<file path="config.mk">
export PLATFORM = ihp-sg13g2
export DESIGN_NAME = mem_port_arbiter
export DESIGN_NICKNAME = d
export VERILOG_FILES = /design/src/rtl/mem_port_arbiter_pkg.sv /design/src/rtl/stall_counter.sv /design/src/rtl/mem_port_arbiter.sv
export SDC_FILE = /design/constraint.sdc
export NUM_CORES = 1
export LEC_CHECK = 0
export ABC_AREA = 1
export BUFFER_PORTS_ARGS = -buffer_cell sg13g2_buf_2
export CAP_MARGIN = 20
export CORE_MARGIN = 25
export CORE_UTILIZATION = 35
export DETAILED_ROUTE_END_ITERATION = 12
export GPL_TIMING_DRIVEN = 0
export PLACE_DENSITY = 0.63
export SETUP_SLACK_MARGIN = 0.2
export SLEW_MARGIN = 0
export SYNTH_ARGS = -nofsm -noshare
export SYNTH_HDL_FRONTEND = slang
export SYNTH_SLANG_ARGS = --single-unit
</file>
<file path="constraint.sdc">
create_clock -name clk -period 3.65 [get_ports clk]
set_input_delay 0 -clock clk [delete_from_list [all_inputs] [get_ports clk]]
set_output_delay 0 -clock clk [all_outputs]
set_load 0.02 [all_outputs]
</file>
<file path="src/rtl/mem_port_arbiter_pkg.sv">
// mem_port_arbiter_pkg
// Shared definitions for the unified I/D memory port arbiter: FSM state
// encodings and default widths. The hazard unit and the debug bus decode
// the exported state through these same constants.
package mem_port_arbiter_pkg;

  localparam logic [1:0] ARB_IDLE     = 2'd0;
  localparam logic [1:0] ARB_IF_WAIT  = 2'd1;
  localparam logic [1:0] ARB_MEM_WAIT = 2'd2;

  localparam int ARB_ADDR_W = 32;
  localparam int ARB_DATA_W = 32;
  localparam int ARB_CNT_W  = 32;

endpackage

</file>
<file path="src/rtl/stall_counter.sv">
// stall_counter
// Free-running cycle counter. It adds one on every clock where en is high
// and wraps modulo 2^CNT_W.
// Ports:
//   clk   - clock
//   rstn  - asynchronous active-low reset, clears the count
//   en    - count enable (a stall indication)
//   o_cnt - current count
module stall_counter #(
  parameter int CNT_W = 32
) (
  input  logic             clk,
  input  logic             rstn,
  input  logic             en,
  output logic [CNT_W-1:0] o_cnt
);

  logic [CNT_W-1:0] r_cnt;

  always_ff @(posedge clk or negedge rstn) begin
    if (!rstn) begin
      r_cnt <= '0;
    end else if (en) begin
      r_cnt <= r_cnt + CNT_W'(1);
    end
  end

  assign o_cnt = r_cnt;

endmodule

</file>
<file path="src/rtl/mem_port_arbiter.sv">
// mem_port_arbiter
// Sequencer for the single-ported unified instruction/data memory. It grants
// the port either to the IF-stage fetch or to the MEM-stage load/store, and
// runs one variable-latency transaction at a time. It returns completion
// strobes and stall requests, and exports stall-cycle counters.
// Ports:
//   clk, rstn                 - clock, async active-low reset
//   if_req/if_addr/if_flush   - fetch request, PC, jump-taken discard
//   if_ready/if_rdata         - fetch completion strobe and instruction word
//   mem_rd_req/mem_wr_req     - load/store request (mutually exclusive)
//   mem_addr/mem_wdata        - data address and store data
//   mem_ready/mem_rdata       - load/store completion strobe and load data
//   m_re/m_we/m_addr/m_wdata  - memory command (one-cycle pulse) and payload
//   m_valid/m_rdata           - memory response/ack and read data
//   IF_stall_mem/MEM_stall    - stall requests to pipeline control
//   if_stall_cnt/mem_stall_cnt- stall-cycle counters for the debug bus
module mem_port_arbiter
  import mem_port_arbiter_pkg::*;
#(
  parameter int ADDR_W = ARB_ADDR_W,
  parameter int DATA_W = ARB_DATA_W,
  parameter int CNT_W  = ARB_CNT_W
) (
  input  logic              clk,
  input  logic              rstn,
  input  logic              if_req,
  input  logic [ADDR_W-1:0] if_addr,
  input  logic              if_flush,
  output logic              if_ready,
  output logic [DATA_W-1:0] if_rdata,
  input  logic              mem_rd_req,
  input  logic              mem_wr_req,
  input  logic [ADDR_W-1:0] mem_addr,
  input  logic [DATA_W-1:0] mem_wdata,
  output logic              mem_ready,
  output logic [DATA_W-1:0] mem_rdata,
  output logic              m_re,
  output logic              m_we,
  output logic [ADDR_W-1:0] m_addr,
  output logic [DATA_W-1:0] m_wdata,
  input  logic              m_valid,
  input  logic [DATA_W-1:0] m_rdata,
  output logic              IF_stall_mem,
  output logic              MEM_stall,
  output logic [CNT_W-1:0]  if_stall_cnt,
  output logic [CNT_W-1:0]  mem_stall_cnt
);

  logic [1:0]        r_state;
  logic              r_discard;
  logic              r_m_re;
  logic              r_m_we;
  logic [ADDR_W-1:0] r_m_addr;
  logic [DATA_W-1:0] r_m_wdata;

  logic w_mem_req;
  logic w_if_ready;
  logic w_mem_ready;

  assign w_mem_req = mem_rd_req | mem_wr_req;

  always_ff @(posedge clk or negedge rstn) begin
    if (!rstn) begin
      r_state   <= ARB_IDLE;
      r_discard <= 1'b0;
      r_m_re    <= 1'b0;
      r_m_we    <= 1'b0;
      r_m_addr  <= '0;
      r_m_wdata <= '0;
    end else begin
      // Commands are single-cycle pulses: only the grant cycle raises them.
      r_m_re <= 1'b0;
      r_m_we <= 1'b0;
      case (r_state)
        ARB_IDLE: begin
          // MEM belongs to the older instruction, so it always wins.
          if (w_mem_req) begin
            r_m_re   <= mem_rd_req;
            r_m_we   <= mem_wr_req;
            r_m_addr <= mem_addr;
            if (mem_wr_req) begin
              r_m_wdata <= mem_wdata;
            end
            r_state <= ARB_MEM_WAIT;
          end else if (if_req && !if_flush) begin
            r_m_re   <= 1'b1;
            r_m_addr <= if_addr;
            r_state  <= ARB_IF_WAIT;
          end
        end
        ARB_IF_WAIT: begin
          // A flush cannot abort the access; it only hides its result.
          if (m_valid) begin
            r_discard <= 1'b0;
            r_state   <= ARB_IDLE;
          end else if (if_flush) begin
            r_discard <= 1'b1;
          end
        end
        ARB_MEM_WAIT: begin
          if (m_valid) begin
            r_state <= ARB_IDLE;
          end
        end
        default: begin
          r_state <= ARB_IDLE;
        end
      endcase
    end
  end

  // Completion is combinational from m_valid; a flush in the response
  // cycle itself must also suppress the strobe.
  assign w_if_ready  = (r_state == ARB_IF_WAIT) && m_valid && !r_discard && !if_flush;
  assign w_mem_ready = (r_state == ARB_MEM_WAIT) && m_valid;

  assign if_ready  = w_if_ready;
  assign mem_ready = w_mem_ready;
  assign if_rdata  = m_rdata;
  assign mem_rdata = m_rdata;

  assign m_re    = r_m_re;
  assign m_we    = r_m_we;
  assign m_addr  = r_m_addr;
  assign m_wdata = r_m_wdata;

  assign IF_stall_mem = if_req && !w_if_ready;
  assign MEM_stall    = w_mem_req && !w_mem_ready;

  stall_counter #(.CNT_W(CNT_W)) u_if_cnt (
    .clk   (clk),
    .rstn  (rstn),
    .en    (IF_stall_mem),
    .o_cnt (if_stall_cnt)
  );

  stall_counter #(.CNT_W(CNT_W)) u_mem_cnt (
    .clk   (clk),
    .rstn  (rstn),
    .en    (MEM_stall),
    .o_cnt (mem_stall_cnt)
  );

endmodule

</file>
; ---- Yosys cells after proc, flatten, opt, wreduce, memory -nomap -nowiden
; Cells that the tools add are included.
[word_totals]
reg_bits = 133
input_bits = 135
output_inout_bits = 198
word_cells = 47
[classes]
n_addsub = 2
eq_ne = 4
muxes = 13
bitwise = 1
n_reduce_logical = 19
[op_table]
columns = cell, count
row1 = $add A32 B1 Y32 const B, 2
row2 = $mux W32, 2
row3 = $logic_and A1 B1 Y1, 7
row4 = $mux W1, 7
row5 = $mux W2, 3
row6 = $reduce_and A2 Y1, 3
row7 = $logic_not A1 Y1, 4
row8 = $pmux W2 S2, 1
row9 = $reduce_bool A2 Y1, 2
row10 = $ne A3 B3 Y1 const B, 1
row11 = $reduce_and A3 Y1, 1
row12 = $eq A2 B1 Y1 const B, 1
row13 = $eq A2 B2 Y1 const B, 1
row14 = $logic_not A2 Y1, 1
row15 = $ne A2 B1 Y1 const B, 1
row16 = $reduce_or A2 Y1, 1
row17 = $or A1 B1 Y1, 1

; ---- Logic depth before layout (Yosys ltp)
; Gate-level depths: netlist (run 1).
[depth]
word_depth = 6
ltp_mapped = 21
depth_no_buf = 21

; ---- Modules after synthesis
; From an unflattened synthesis (run 1), not the netlist that was laid out.
[hier_totals]
hier_cells = 737
area_unflattened_um2 = 11739.1
[modules_own_cells]
columns = module, n_inst, cells_per_inst, area_each_um2, seq_area_each_um2
row1 = mem_port_arbiter, 1, 477, 6691.5, 3380.2
row2 = stall_counter, 2, 130, 2523.8, 1567.6

; ---- Least setup slack after synthesis (run 1)
; Ideal clock, no wire load.
[synth_path]
kind = reg-to-reg
from = register u_mem_cnt.r_cnt[1], in the netlist u_mem_cnt.o_cnt[1]
to = register u_mem_cnt.r_cnt[28], in the netlist u_mem_cnt.o_cnt[28]
setup_time_ns = 0.125
arrival_ns = 1.952
required_ns = 3.525
path_slack_ns = 1.573
stages_incl_launch_ff = 11
path_buffers = 0
period_less_slack_ns = 2.077
cell_sequence = dfrbpq_1 -> nand3_1 -> nor3_2 -> nand4_1 -> nor3_2 -> nand4_1 -> nor3_2 -> nand4_1 -> nor3_2 -> nand4_1 -> xnor2_1
[synth_between]
elab_chain_len = 1
[synth_lines]
columns = item, line
row1 = start: declaration, stall_counter.sv:18  ; logic [CNT_W-1:0] r_cnt;
row2 = start signal: assignment, stall_counter.sv:24  ; r_cnt <= r_cnt + CNT_W'(1);
row3 = $add A32 B1 Y32, stall_counter.sv:24
; No other way between the ends.
; A chain may end at the register's enable or synchronous reset.

; ---- Final worst setup path (run 1)
[layout_path]
from = register r_state[0]
to = register u_if_cnt.r_cnt[27], in the netlist u_if_cnt.o_cnt[27]
[layout_between]
elab_chain_len = 6
[layout_lines]
columns = item, line
row1 = start: declaration, mem_port_arbiter.sv:49  ; logic [1:0] r_state;
row2 = start signal: assignment, mem_port_arbiter.sv:64  ; r_state <= ARB_IDLE;
row3 = start signal: assignment, mem_port_arbiter.sv:84  ; r_state <= ARB_MEM_WAIT;
row4 = start signal: assignment, mem_port_arbiter.sv:88  ; r_state <= ARB_IF_WAIT;
row5 = $eq A2 B1 Y1, mem_port_arbiter.sv:114  ; assign w_if_ready = (r_state == ARB_IF_WAIT) && m_valid && !r_discard && !if_flush;
row6 = $logic_and A1 B1 Y1 (3 in series), mem_port_arbiter.sv:114
row7 = $logic_not A1 Y1, mem_port_arbiter.sv:127  ; assign IF_stall_mem = if_req && !w_if_ready;
row8 = $logic_and A1 B1 Y1, mem_port_arbiter.sv:127
row9 = end signal: assignment, stall_counter.sv:24
row10 = end: declaration, stall_counter.sv:18
; No other way between the ends.

==> impl_metrics.tcl, run 1 <==
set metrics [dict create \
    core_area_um2 30500 \
    total_power_uw 5870 \
    grt_max_degree 17 \
    vias 5716 \
    grt_pass1_wl_um 49000 \
    place_ws_ns 1.18 \
    place_congestion 0.652 \
    worst_clock_skew_ns 0.00523 \
    hold_buffers 102 \
    violations "fanout limit" \
    drive_gt1_share_pct 34.1 \
    chipHeight_um 226 \
    status "finished with violations" \
    dr.pass1.iters 4 \
    timing.final.ws_setup_ns 1.21 \
    synth.distinct_cells 26 \
    postSynthAreaPerCell_um2 18.6 \
    finalCritPeriodShare_pct 66.9 \
    cpPeakStageDelay_ns 0.21 \
    cts.sinks 133 \
    start_kind "flop" \
    cts_tree "built" \
    finalWirelength_um 34000 \
    setup.worst_path.end_class "flop" \
    cts.path.max_buffers 3 \
    synth_flop_cell "dfrbpq_1" \
    area_delta_synth_final_pct 57.2 \
    postRouteAntennaNets 0 \
    slew_headroom_pct 87.6 \
    cp_max_fo 4 \
    synthTopCellsByArea "dfrbpq_1 60%, buf_1 5.5%, mux2_1 5.3%" \
    hpwl_um 25900 \
    design.die.area_um2 51100 \
    rr_worst_depth 21 \
    utilization_pct 55.9 \
    worstReg2RegStart "r_state[0]" \
    worst_hold_slack_ns 0.0336 \
    numCtsBuffers 49 \
    num_antenna_cells 0 \
    tapCellCount 0 \
    yosysSeqAreaShare_pct 60.0 \
    synth_nets 719 \
    portBuffers 300 \
    die_width_um 226 \
    finalHoldViolations 0 \
    pin_count 333 \
    p_leak_uw 0.999 \
    drc 0 \
    timing.fmax_ghz 0.410 \
    finalSetupTns_ns 0 \
    start_util_pct 35.5 \
    yosys_register_bits 133 \
    crit_arrival_ns 2.69 \
    yosysWarnings 1 \
    min-delay-path-class "input pin to flop" \
    whs_path_depth 5 \
    gr-total-overflow 0 \
    finalNetCount 1212 \
    crit_type "flop to flop" \
    tightestPinTransition_ns 0.311 \
    synth.top_cell.area_share_pct 60.0 \
    routedWlPerCell_um 31.5 \
    power.density_nw_per_um2 344 \
    syn-cell-area_um2 10900 \
    root_buffer "buf_8" \
    worstPathRequired_ns 3.90 \
    rsz0062_at_grt "false" \
    synth.cells.most_frequent "133 x dfrbpq_1, 82 x buf_1, 48 x nor2_1" \
    crit_chain "inv_2 > nor2_1 > nand3_1 > nand2_2 > nor2b_2 > nand2_2 > nor3_2 > nand2_2 > nor2b_2 > nand2_2 > nor3_2 > nand2_1 > nor2b_1 > nand2_2 > nor2_1 > nand2_2 > inv_1 > nand2_1 > nor2_1 > nand2_1 > a21oi_1" \
    fin_crit_ns 2.44 \
    yosysMostFrequentCell "dfrbpq_1" \
    syn_inst 584 \
    drt_iter0_drc 282 \
    setup_viol 0 \
    grt_pass1_vias 6192 \
    htree_levels 5 \
    min_from "mem_rd_req" \
    via_per_inst 5.29 \
    crit_path_frequent_cell "nand2_2" \
    cts.repair.resized 0 \
    num_rows 46 \
    clk_pin_slew_ns 0.03 \
    drv_fanout 1 \
    yosysTopAreaCell "dfrbpq_1" \
    track_usage_pct 8.72 \
    slew_violations 0 \
    crit_start "r_state[0]" \
    insertion_delay_ns 0.37 \
    cap_violations 0 \
    peakVddDrop_v 0.00404 \
    cts_setup_buffers 0 \
    antenna_found_initial 0 \
    critical-path-slowest-cell "dfrbpq_1" \
]
==> where the power goes <==
part	total (uW)	switching [uW]	internal, uW
sequential	2710	163	2550
combinational	1330	739	589
clock	1830	530	1300
total	5870	1430	4440
==> through the flow <==
step	cells	cell area, um^2
6_report	1080	17100
3_5_place_dp	924	13900
5_1_grt	1080	17100
3_3_place_gp	884	13600
2_1_floorplan	584	10900
4_1_cts	1080	17100
==> final timing paths <==
path                                      endpoint  slack (ns)
worst max-delay path            u_if_cnt.o_cnt[27]        1.21
worst min-delay path            u_mem_cnt.o_cnt[0]        0.03
worst max register to register  u_if_cnt.o_cnt[27]        1.21
worst min register to register  u_if_cnt.o_cnt[31]        0.27
max in group asynchronous                m_addr[9]        2.93
min in group asynchronous       u_mem_cnt.o_cnt[2]        0.16
==> area by class of cell <==
class                           count  area, um^2
Buffer                             83         619
Clock buffer                       49        1500
Clock inverter                      5        27.2
Fill cell                        1601       13500
Inverter                           37         205
Multi-Input combinational cell    331        3520
Sequential cell                   133        6520
Timing Repair Buffer              442        4680
==> registers in the layout (all words and copies together), names as in the netlist <==
signal and cells:
m_addr 32, m_re 1, m_wdata 32, m_we 1, r_discard 1, r_state 2
u_if_cnt.o_cnt 32, u_mem_cnt.o_cnt 32
==> critical path: cells and delay by family (launching register included) <==
kind,cells,cell delay [ns]
compound gates,1,0.06
buf+inv,2,0.16
flops,1,0.21
simple gates,18,1.89
==> kinds of logic after synthesis <==
family | after synthesis | synth area share, %
xor+xnor | 44 | 5.88
buf+inv | 120 | 7.59
compound gates | 88 | 7.37
flops | 133 | 60.0
mux | 32 | 5.35
simple gates | 167 | 13.8
==> cells in the final DEF (no fill, tap or decap), drive strengths merged <==
cell type / Yosys / layout
and2: 1 / 1
o21ai: 40 / 40
nor2: 48 / 48
nand2b: 34 / 34
and3: 1 / 1
nor2b: 20 / 20
xor2: 16 / 16
buf: 83 / 472
nand3b: 1 / 1
a21oi: 47 / 47
a22oi: 1 / 1
nand2: 24 / 24
mux2: 32 / 32
dfrbpq: 133 / 133
nand4: 12 / 12
nand3: 9 / 9
nor4: 3 / 3
dlygate4sd3: 0 / 102
inv: 37 / 42
xnor2: 28 / 28
nor3: 14 / 14
==> layer usage <==
| layer | global-route usage, % | routed length, um | vias up |
|---|---|---|---|
| Metal5 | 0 | 0 | - |
| Metal4 | 0.0771 | 496 | 0 |
| Metal3 | 13.4 | 14600 | 74 |
| Metal2 | 22.4 | 18900 | 2687 |
| Metal1 | - | - | 2955 |
Power figures use the tool's default switching activity.
==> run 2: changes to the inputs <==
==> constraint.sdc (replaced) <==
create_clock -name clk -period 2.4 [get_ports clk]
set_input_delay 0 -clock clk [delete_from_list [all_inputs] [get_ports clk]]
set_output_delay 0 -clock clk [all_outputs]
set_load 0.02 [all_outputs]
==> impl_metrics.tcl, run 2 (synthesis results as in run 1) <==
set metrics [dict create \
    insertion_delay_ns 0.37 \
    slew_headroom_pct 87.6 \
    tightestPinTransition_ns 0.310 \
    cp_max_fo 6 \
    setup_viol 0 \
    status "finished with violations" \
    finalCritPeriodShare_pct 85.4 \
    pin_count 333 \
    track_usage_pct 8.74 \
    cap_violations 0 \
    chipHeight_um 226 \
    place_congestion 0.652 \
    portBuffers 300 \
    vias 5867 \
    worst_clock_skew_ns 0.00536 \
    worst_hold_slack_ns 0.0801 \
    postRouteAntennaNets 0 \
    area_delta_synth_final_pct 59.5 \
    gr-total-overflow 0 \
    p_comb_share_pct 22.7 \
    grt_pass1_wl_um 49100 \
    violations "fanout limit" \
    setup.worst_path.end_class "flop" \
    core_area_um2 30500 \
    num_antenna_cells 0 \
    peakVddDrop_v 0.00616 \
    p_sw_share_pct 24.4 \
    clockPowerShare_pct 31.2 \
    start_kind "flop" \
    finalHoldViolations 0 \
    fin_cells 1110 \
    crit_path_frequent_cell "nand2_2" \
    power.internal_uw 6760 \
    switching_power_uw 2190 \
    worstPathRequired_ns 2.64 \
    drc 0 \
    p_leak_uw 0.983 \
    num_rows 46 \
    rsz0062_at_grt "false" \
    crit_chain "nor2_1 > nand3_1 > nand2_2 > nor2b_2 > nand2_2 > nor3_2 > nand2_2 > nor2b_2 > nand2_2 > nor3_2 > nand2_2 > nor2b_2 > nand2_2 > nor2_2 > nand2_2 > inv_2 > nand2_2 > nor2_2 > nand2_1 > a21oi_1" \
    dr.pass1.iters 4 \
    timing.fmax_ghz 0.488 \
    p_seq_share_pct 46.1 \
    routedWlPerCell_um 31.0 \
    finalWirelength_um 34400 \
    fin_crit_ns 2.05 \
    grt_pass1_vias 6191 \
    clk_pin_slew_ns 0.02 \
    layout_common_cells "300 x buf_2, 152 x buf_1, 132 x dfrbpq_1" \
    tapCellCount 0 \
    start_util_pct 35.5 \
    hpwl_um 25900 \
    drive_gt1_share_pct 33.9 \
    place_area_um2 13900 \
    place_ws_ns -0.0682 \
    timing.final.ws_setup_ns 0.350 \
    slew_violations 0 \
    cts.sinks 133 \
    root_buffer "buf_8" \
    die_width_um 226 \
    via_per_inst 5.29 \
    critical-path-slowest-cell "dfrbpq_1" \
    crit_arrival_ns 2.30 \
    design.die.area_um2 51100 \
    cpPeakStageDelay_ns 0.22 \
    drt_iter0_drc 317 \
    power.density_nw_per_um2 516 \
    cts.path.max_buffers 3 \
    final_common_cell "buf_2" \
    drv_fanout 1 \
    htree_levels 5 \
    grt_max_degree 17 \
    crit_type "flop to flop" \
    min-delay-path-class "input pin to flop" \
    numCtsBuffers 49 \
    antenna_found_initial 0 \
    final_area_um2 17300 \
    finalNetCount 1242 \
    cts_tree "built" \
    dp.cells 924 \
]
[run 2: worst paths after layout]
| check | startpoint | endpoint | slack, ns | cells past startpoint |
|---|---|---|---|---|
| setup / recovery | r_state[1] | u_if_cnt.o_cnt[27] | 0.35 | 20 |
| max in group asynchronous | rstn | m_addr[9] | 1.68 | 5 |
| hold reg to reg | u_if_cnt.o_cnt[31] | u_if_cnt.o_cnt[31] | 0.27 | 1 |
| min in group asynchronous | rstn | u_mem_cnt.o_cnt[2] | 0.16 | 3 |
| setup reg to reg | r_state[1] | u_if_cnt.o_cnt[27] | 0.35 | 20 |
| hold / removal | mem_rd_req | u_mem_cnt.o_cnt[0] | 0.08 | 6 |
[run 2: power groups by stage]
stage / Sequential (uW) / Clock, uW / Combinational [uW]
global placement: 4130 / 0 / 1840
floorplan: 4490 / 0 / 592
global route: 4180 / 2940 / 2190
CTS: 4120 / 2830 / 2020
detailed placement: 4130 / 0 / 1890
finish: 4120 / 2790 / 2030
[run 2: metal layers]
layer | routed length, um | GRT usage, %
Metal2 | 19100 | 22.5
Metal3 | 14700 | 13.4
Metal4 | 696 | 0.0771
Metal5 | 0 | 0
[run 2: repair_timing]
item	4_1_cts	5_1_grt
gates resized for setup	5	3
pin swaps	4	14
hold endpoints to repair	74	0
setup endpoints to repair	10	14
hold buffers	102	0
setup buffers	4	26
[run 2: area by class of cell]
cell class,count,area [um^2]
Clock inverter,5,27.2
Multi-Input combinational cell,331,3550
Sequential cell,133,6520
Fill cell,1602,13200
Clock buffer,49,1500
Timing Repair Buffer,472,4900
Inverter,37,207
Buffer,83,619
[run 2: critical path: cells and delay by family, from the launching register on]
kind | cells | cell delay [ns]
AOI/OAI and AO/OA | 1 | 0.06
buffers and inverters | 1 | 0.07
DFF | 1 | 0.22
and+or+nand+nor | 18 | 1.56
[run 2: per-stage QoR]
step           setup TNS [ns]  total power [uW]  util, %
2_1_floorplan               0              5080        -
3_3_place_gp          -0.0116              5970     44.5
3_5_place_dp           -0.173              6020     45.4
4_1_cts                     0              8970     56.0
5_1_grt                     0              9310     56.7
6_report                    0              8940     56.7
==> run 3: changes to the inputs <==
--- a/config.mk
+++ b/config.mk
@@ -12,9 +12,10 @@
 export CORE_UTILIZATION = 35
 export DETAILED_ROUTE_END_ITERATION = 12
 export GPL_TIMING_DRIVEN = 0
-export PLACE_DENSITY = 0.63
+export PLACE_DENSITY = 0.62
 export SETUP_SLACK_MARGIN = 0.2
 export SLEW_MARGIN = 0
 export SYNTH_ARGS = -nofsm -noshare
 export SYNTH_HDL_FRONTEND = slang
+export SYNTH_HIERARCHICAL = 1
 export SYNTH_SLANG_ARGS = --single-unit
==> constraint.sdc (replaced) <==
create_clock -name clk -period 2.4 [get_ports clk]
set_input_delay 0 -clock clk [delete_from_list [all_inputs] [get_ports clk]]
set_output_delay 0 -clock clk [all_outputs]
set_load 0.005 [all_outputs]
==> impl_metrics.tcl, run 3 <==
set metrics [dict create \
    syn_inst 737 \
    synth.cells.most_frequent "136 x nand2_1, 133 x dfrbpq_1, 90 x nor2_1" \
    crit_chain "inv_1 > nand2_1 > nor4_1 > nor2_1 > nand2_2 > inv_2 > nand2_2 > nor3_2 > nand4_1 > nor3_2 > nand3_1 > nand2_1 > nand2_1" \
    tapCellCount 0 \
    pin_count 333 \
    whs_path_depth 2 \
    start_kind "flop" \
    fin_crit_ns 1.92 \
    yosysTopAreaCell "dfrbpq_1" \
    timing.final.ws_setup_ns 0.484 \
    crit_arrival_ns 2.17 \
    min-delay-path-class "input pin to output pin" \
    cts.path.max_buffers 3 \
    drv_fanout 1 \
    cts.sinks 133 \
    drc 0 \
    muxShareOfSynthArea_pct 0 \
    r2r_slack_ns 0.48 \
    gr-total-overflow 0 \
    synth_compound_area_share_pct 4.00 \
    timing.fmax_ghz 0.522 \
    yosysMostFrequentCell "nand2_1" \
    use_metal4_pct 0.128 \
    synth_nets 872 \
    postRouteAntennaNets 0 \
    chipHeight_um 233 \
    track_usage_pct 8.78 \
    area_delta_synth_final_pct 53.4 \
    p_leak_uw 1.09 \
    worstReg2RegStart "r_state[1]" \
    slew_headroom_pct 86.2 \
    yosysWarnings 5 \
    cp_max_fo 5 \
    synth_flop_cell "dfrbpq_1" \
    tightestPinTransition_ns 0.346 \
    syn-cell-area_um2 11700 \
    antenna_found_initial 0 \
    worst_clock_skew_ns 0.0133 \
    violations "fanout limit" \
    synth_comb_area_leader "simple AND/OR/NAND/NOR gates" \
    routedWlPerCell_um 29.3 \
    min_to "mem_rdata[6]" \
    synth.distinct_cells 24 \
    synthTopCellsByArea "dfrbpq_1 56%, nand2_1 8.4%, nor2_1 5.6%" \
    power.density_nw_per_um2 479 \
    dp.cells 1082 \
    min_from "m_rdata[6]" \
    setup_viol 0 \
    crit_type "flop to flop" \
    n_fill_cell 1841 \
    grt-busiest-layer "Metal2" \
    peakVddDrop_v 0.00776 \
    clk_pin_slew_ns 0.03 \
    synth-simple-area-share_pct 25.3 \
    dr.pass1.iters 4 \
    vias 6367 \
    crit_path_frequent_cell "nand2_1" \
    finalNetCount 1372 \
    finalSetupTns_ns 0 \
    layout_common_cells "307 x buf_2, 136 x nand2_1, 133 x dfrbpq_1" \
    final_common_cell "buf_2" \
    cpPeakStageDelay_ns 0.28 \
    yosysSeqAreaShare_pct 55.5 \
    postSynthAreaPerCell_um2 15.9 \
    grt_pass1_wl_um 52900 \
    rsz0062_at_grt "false" \
    yosys_register_bits 133 \
    cap_violations 0 \
    start_util_pct 35.5 \
    htree_levels 5 \
    design.die.area_um2 54400 \
    setup.worst_path.end_class "flop" \
    slew_violations 0 \
    use_metal2_pct 21.5 \
    die_width_um 233 \
    num_antenna_cells 0 \
    grt_util_metal3_pct 14.2 \
    synthXorXnorAreaFrac_pct 5.44 \
    finalHoldViolations 0 \
    insertion_delay_ns 0.38 \
    cts_tree "built" \
    num_rows 48 \
    place_congestion 0.607 \
    worstPathRequired_ns 2.66 \
    drt_iter0_drc 376 \
    critical-path-slowest-cell "nand4_1" \
    grt_pass1_vias 6684 \
    fin_cells 1240 \
    numCtsBuffers 49 \
    cts_setup_buffers 0 \
    hpwl_um 27800 \
    portBuffers 298 \
    drive_gt1_share_pct 33.6 \
    core_area_um2 33100 \
    status "finished with violations" \
    finalCritPeriodShare_pct 79.8 \
    place_ws_ns 0.190 \
    finalWirelength_um 36300 \
    rr_endpoint "u_if_cnt/o_cnt[23]" \
    via_per_inst 5.13 \
    rr_worst_depth 13 \
    root_buffer "buf_8" \
    grt_max_degree 17 \
    synth.top_cell.area_share_pct 55.5 \
]
run 3: changes by cell type after synthesis, moves of 6 or more:
cell      before  now
a21oi_1       47   16
o21ai_1       40   33
nor2_2         0    6
buf_1         82   71
nand2_1       17  136
mux2_1        32    0
nand2_2        7   39
inv_1         35   60
nor2_1        48   90
nand2b_1      33    2
nor3_1         8   41
buf_8          1    9
buf_2          0    9
run 3: critical path: cells and delay by family (launching register included):
family / cells / cell delay [ns]
flip-flops: 1 / 0.20
buffers and inverters: 2 / 0.12
AND/OR/NAND/NOR: 11 / 1.49
run 3: stage by stage:
stage          power [uW]  instance area [um^2]  hold WS [ns]  util [%]
2_1_floorplan        4750                 11700        0.0365         -
3_3_place_gp         5640                 14400         0.118      43.6
3_5_place_dp         5710                 14800         0.118      44.7
4_1_cts              8680                 18000         0.119      54.4
5_1_grt              9010                 18000         0.122      54.4
6_report             8620                 18000         0.117      54.4
run 3: repair_timing:
| action | 4_1_cts | 5_1_grt |
|---|---|---|
| gates resized for setup | 0 | 0 |
| hold buffers | 104 | 0 |
| setup endpoints to repair | 0 | 0 |
| endpoints found under the hold margin | 70 | 0 |
run 3: area by class of cell:
type / instances / area (um^2) / area share, %
clock inverters: 5 / 27.2 / 0.151
repair buffers: 449 / 4740 / 26.3
flip-flops and latches: 133 / 6520 / 36.2
plain buffers: 89 / 809 / 4.49
multi-input cells: 453 / 4070 / 22.6
clock buffers: 49 / 1500 / 8.35
inverters: 62 / 341 / 1.89
run 3: routing by layer:
layer / part of all wire, % / wire [um]
Metal5: 0.033 / 12
Metal3: 45 / 16400
Metal4: 2.2 / 811
Metal2: 53 / 19100
run 3: logic make-up (layout without fill, tap and decap cells):
logic type                Yosys count  in the layout
DFF                               133            133
AOI/OAI and AO/OA                  51             51
xor gates and xnor gates           44             44
and+or+nand+nor                   358            358
buffers and inverters             151            654
run 3: power breakdown:
part / internal, uW / total [uW] / switching, uW
Combinational: 870 / 1680 / 812
Sequential: 3880 / 4140 / 259
Clock: 1980 / 2800 / 821
Total: 6730 / 8620 / 1890
run 3: worst max-delay path by stage:
stage,start,to,cells after the start
global placement,rstn,m_wdata[15],1
detailed placement,mem_wr_req,u_mem_cnt/o_cnt[22],15
global route,r_state[1],u_if_cnt/o_cnt[18],14
CTS,r_state[1],u_if_cnt/o_cnt[22],12
floorplan,r_state[1],u_if_cnt/o_cnt[22],12
finish,r_state[1],u_if_cnt/o_cnt[23],13
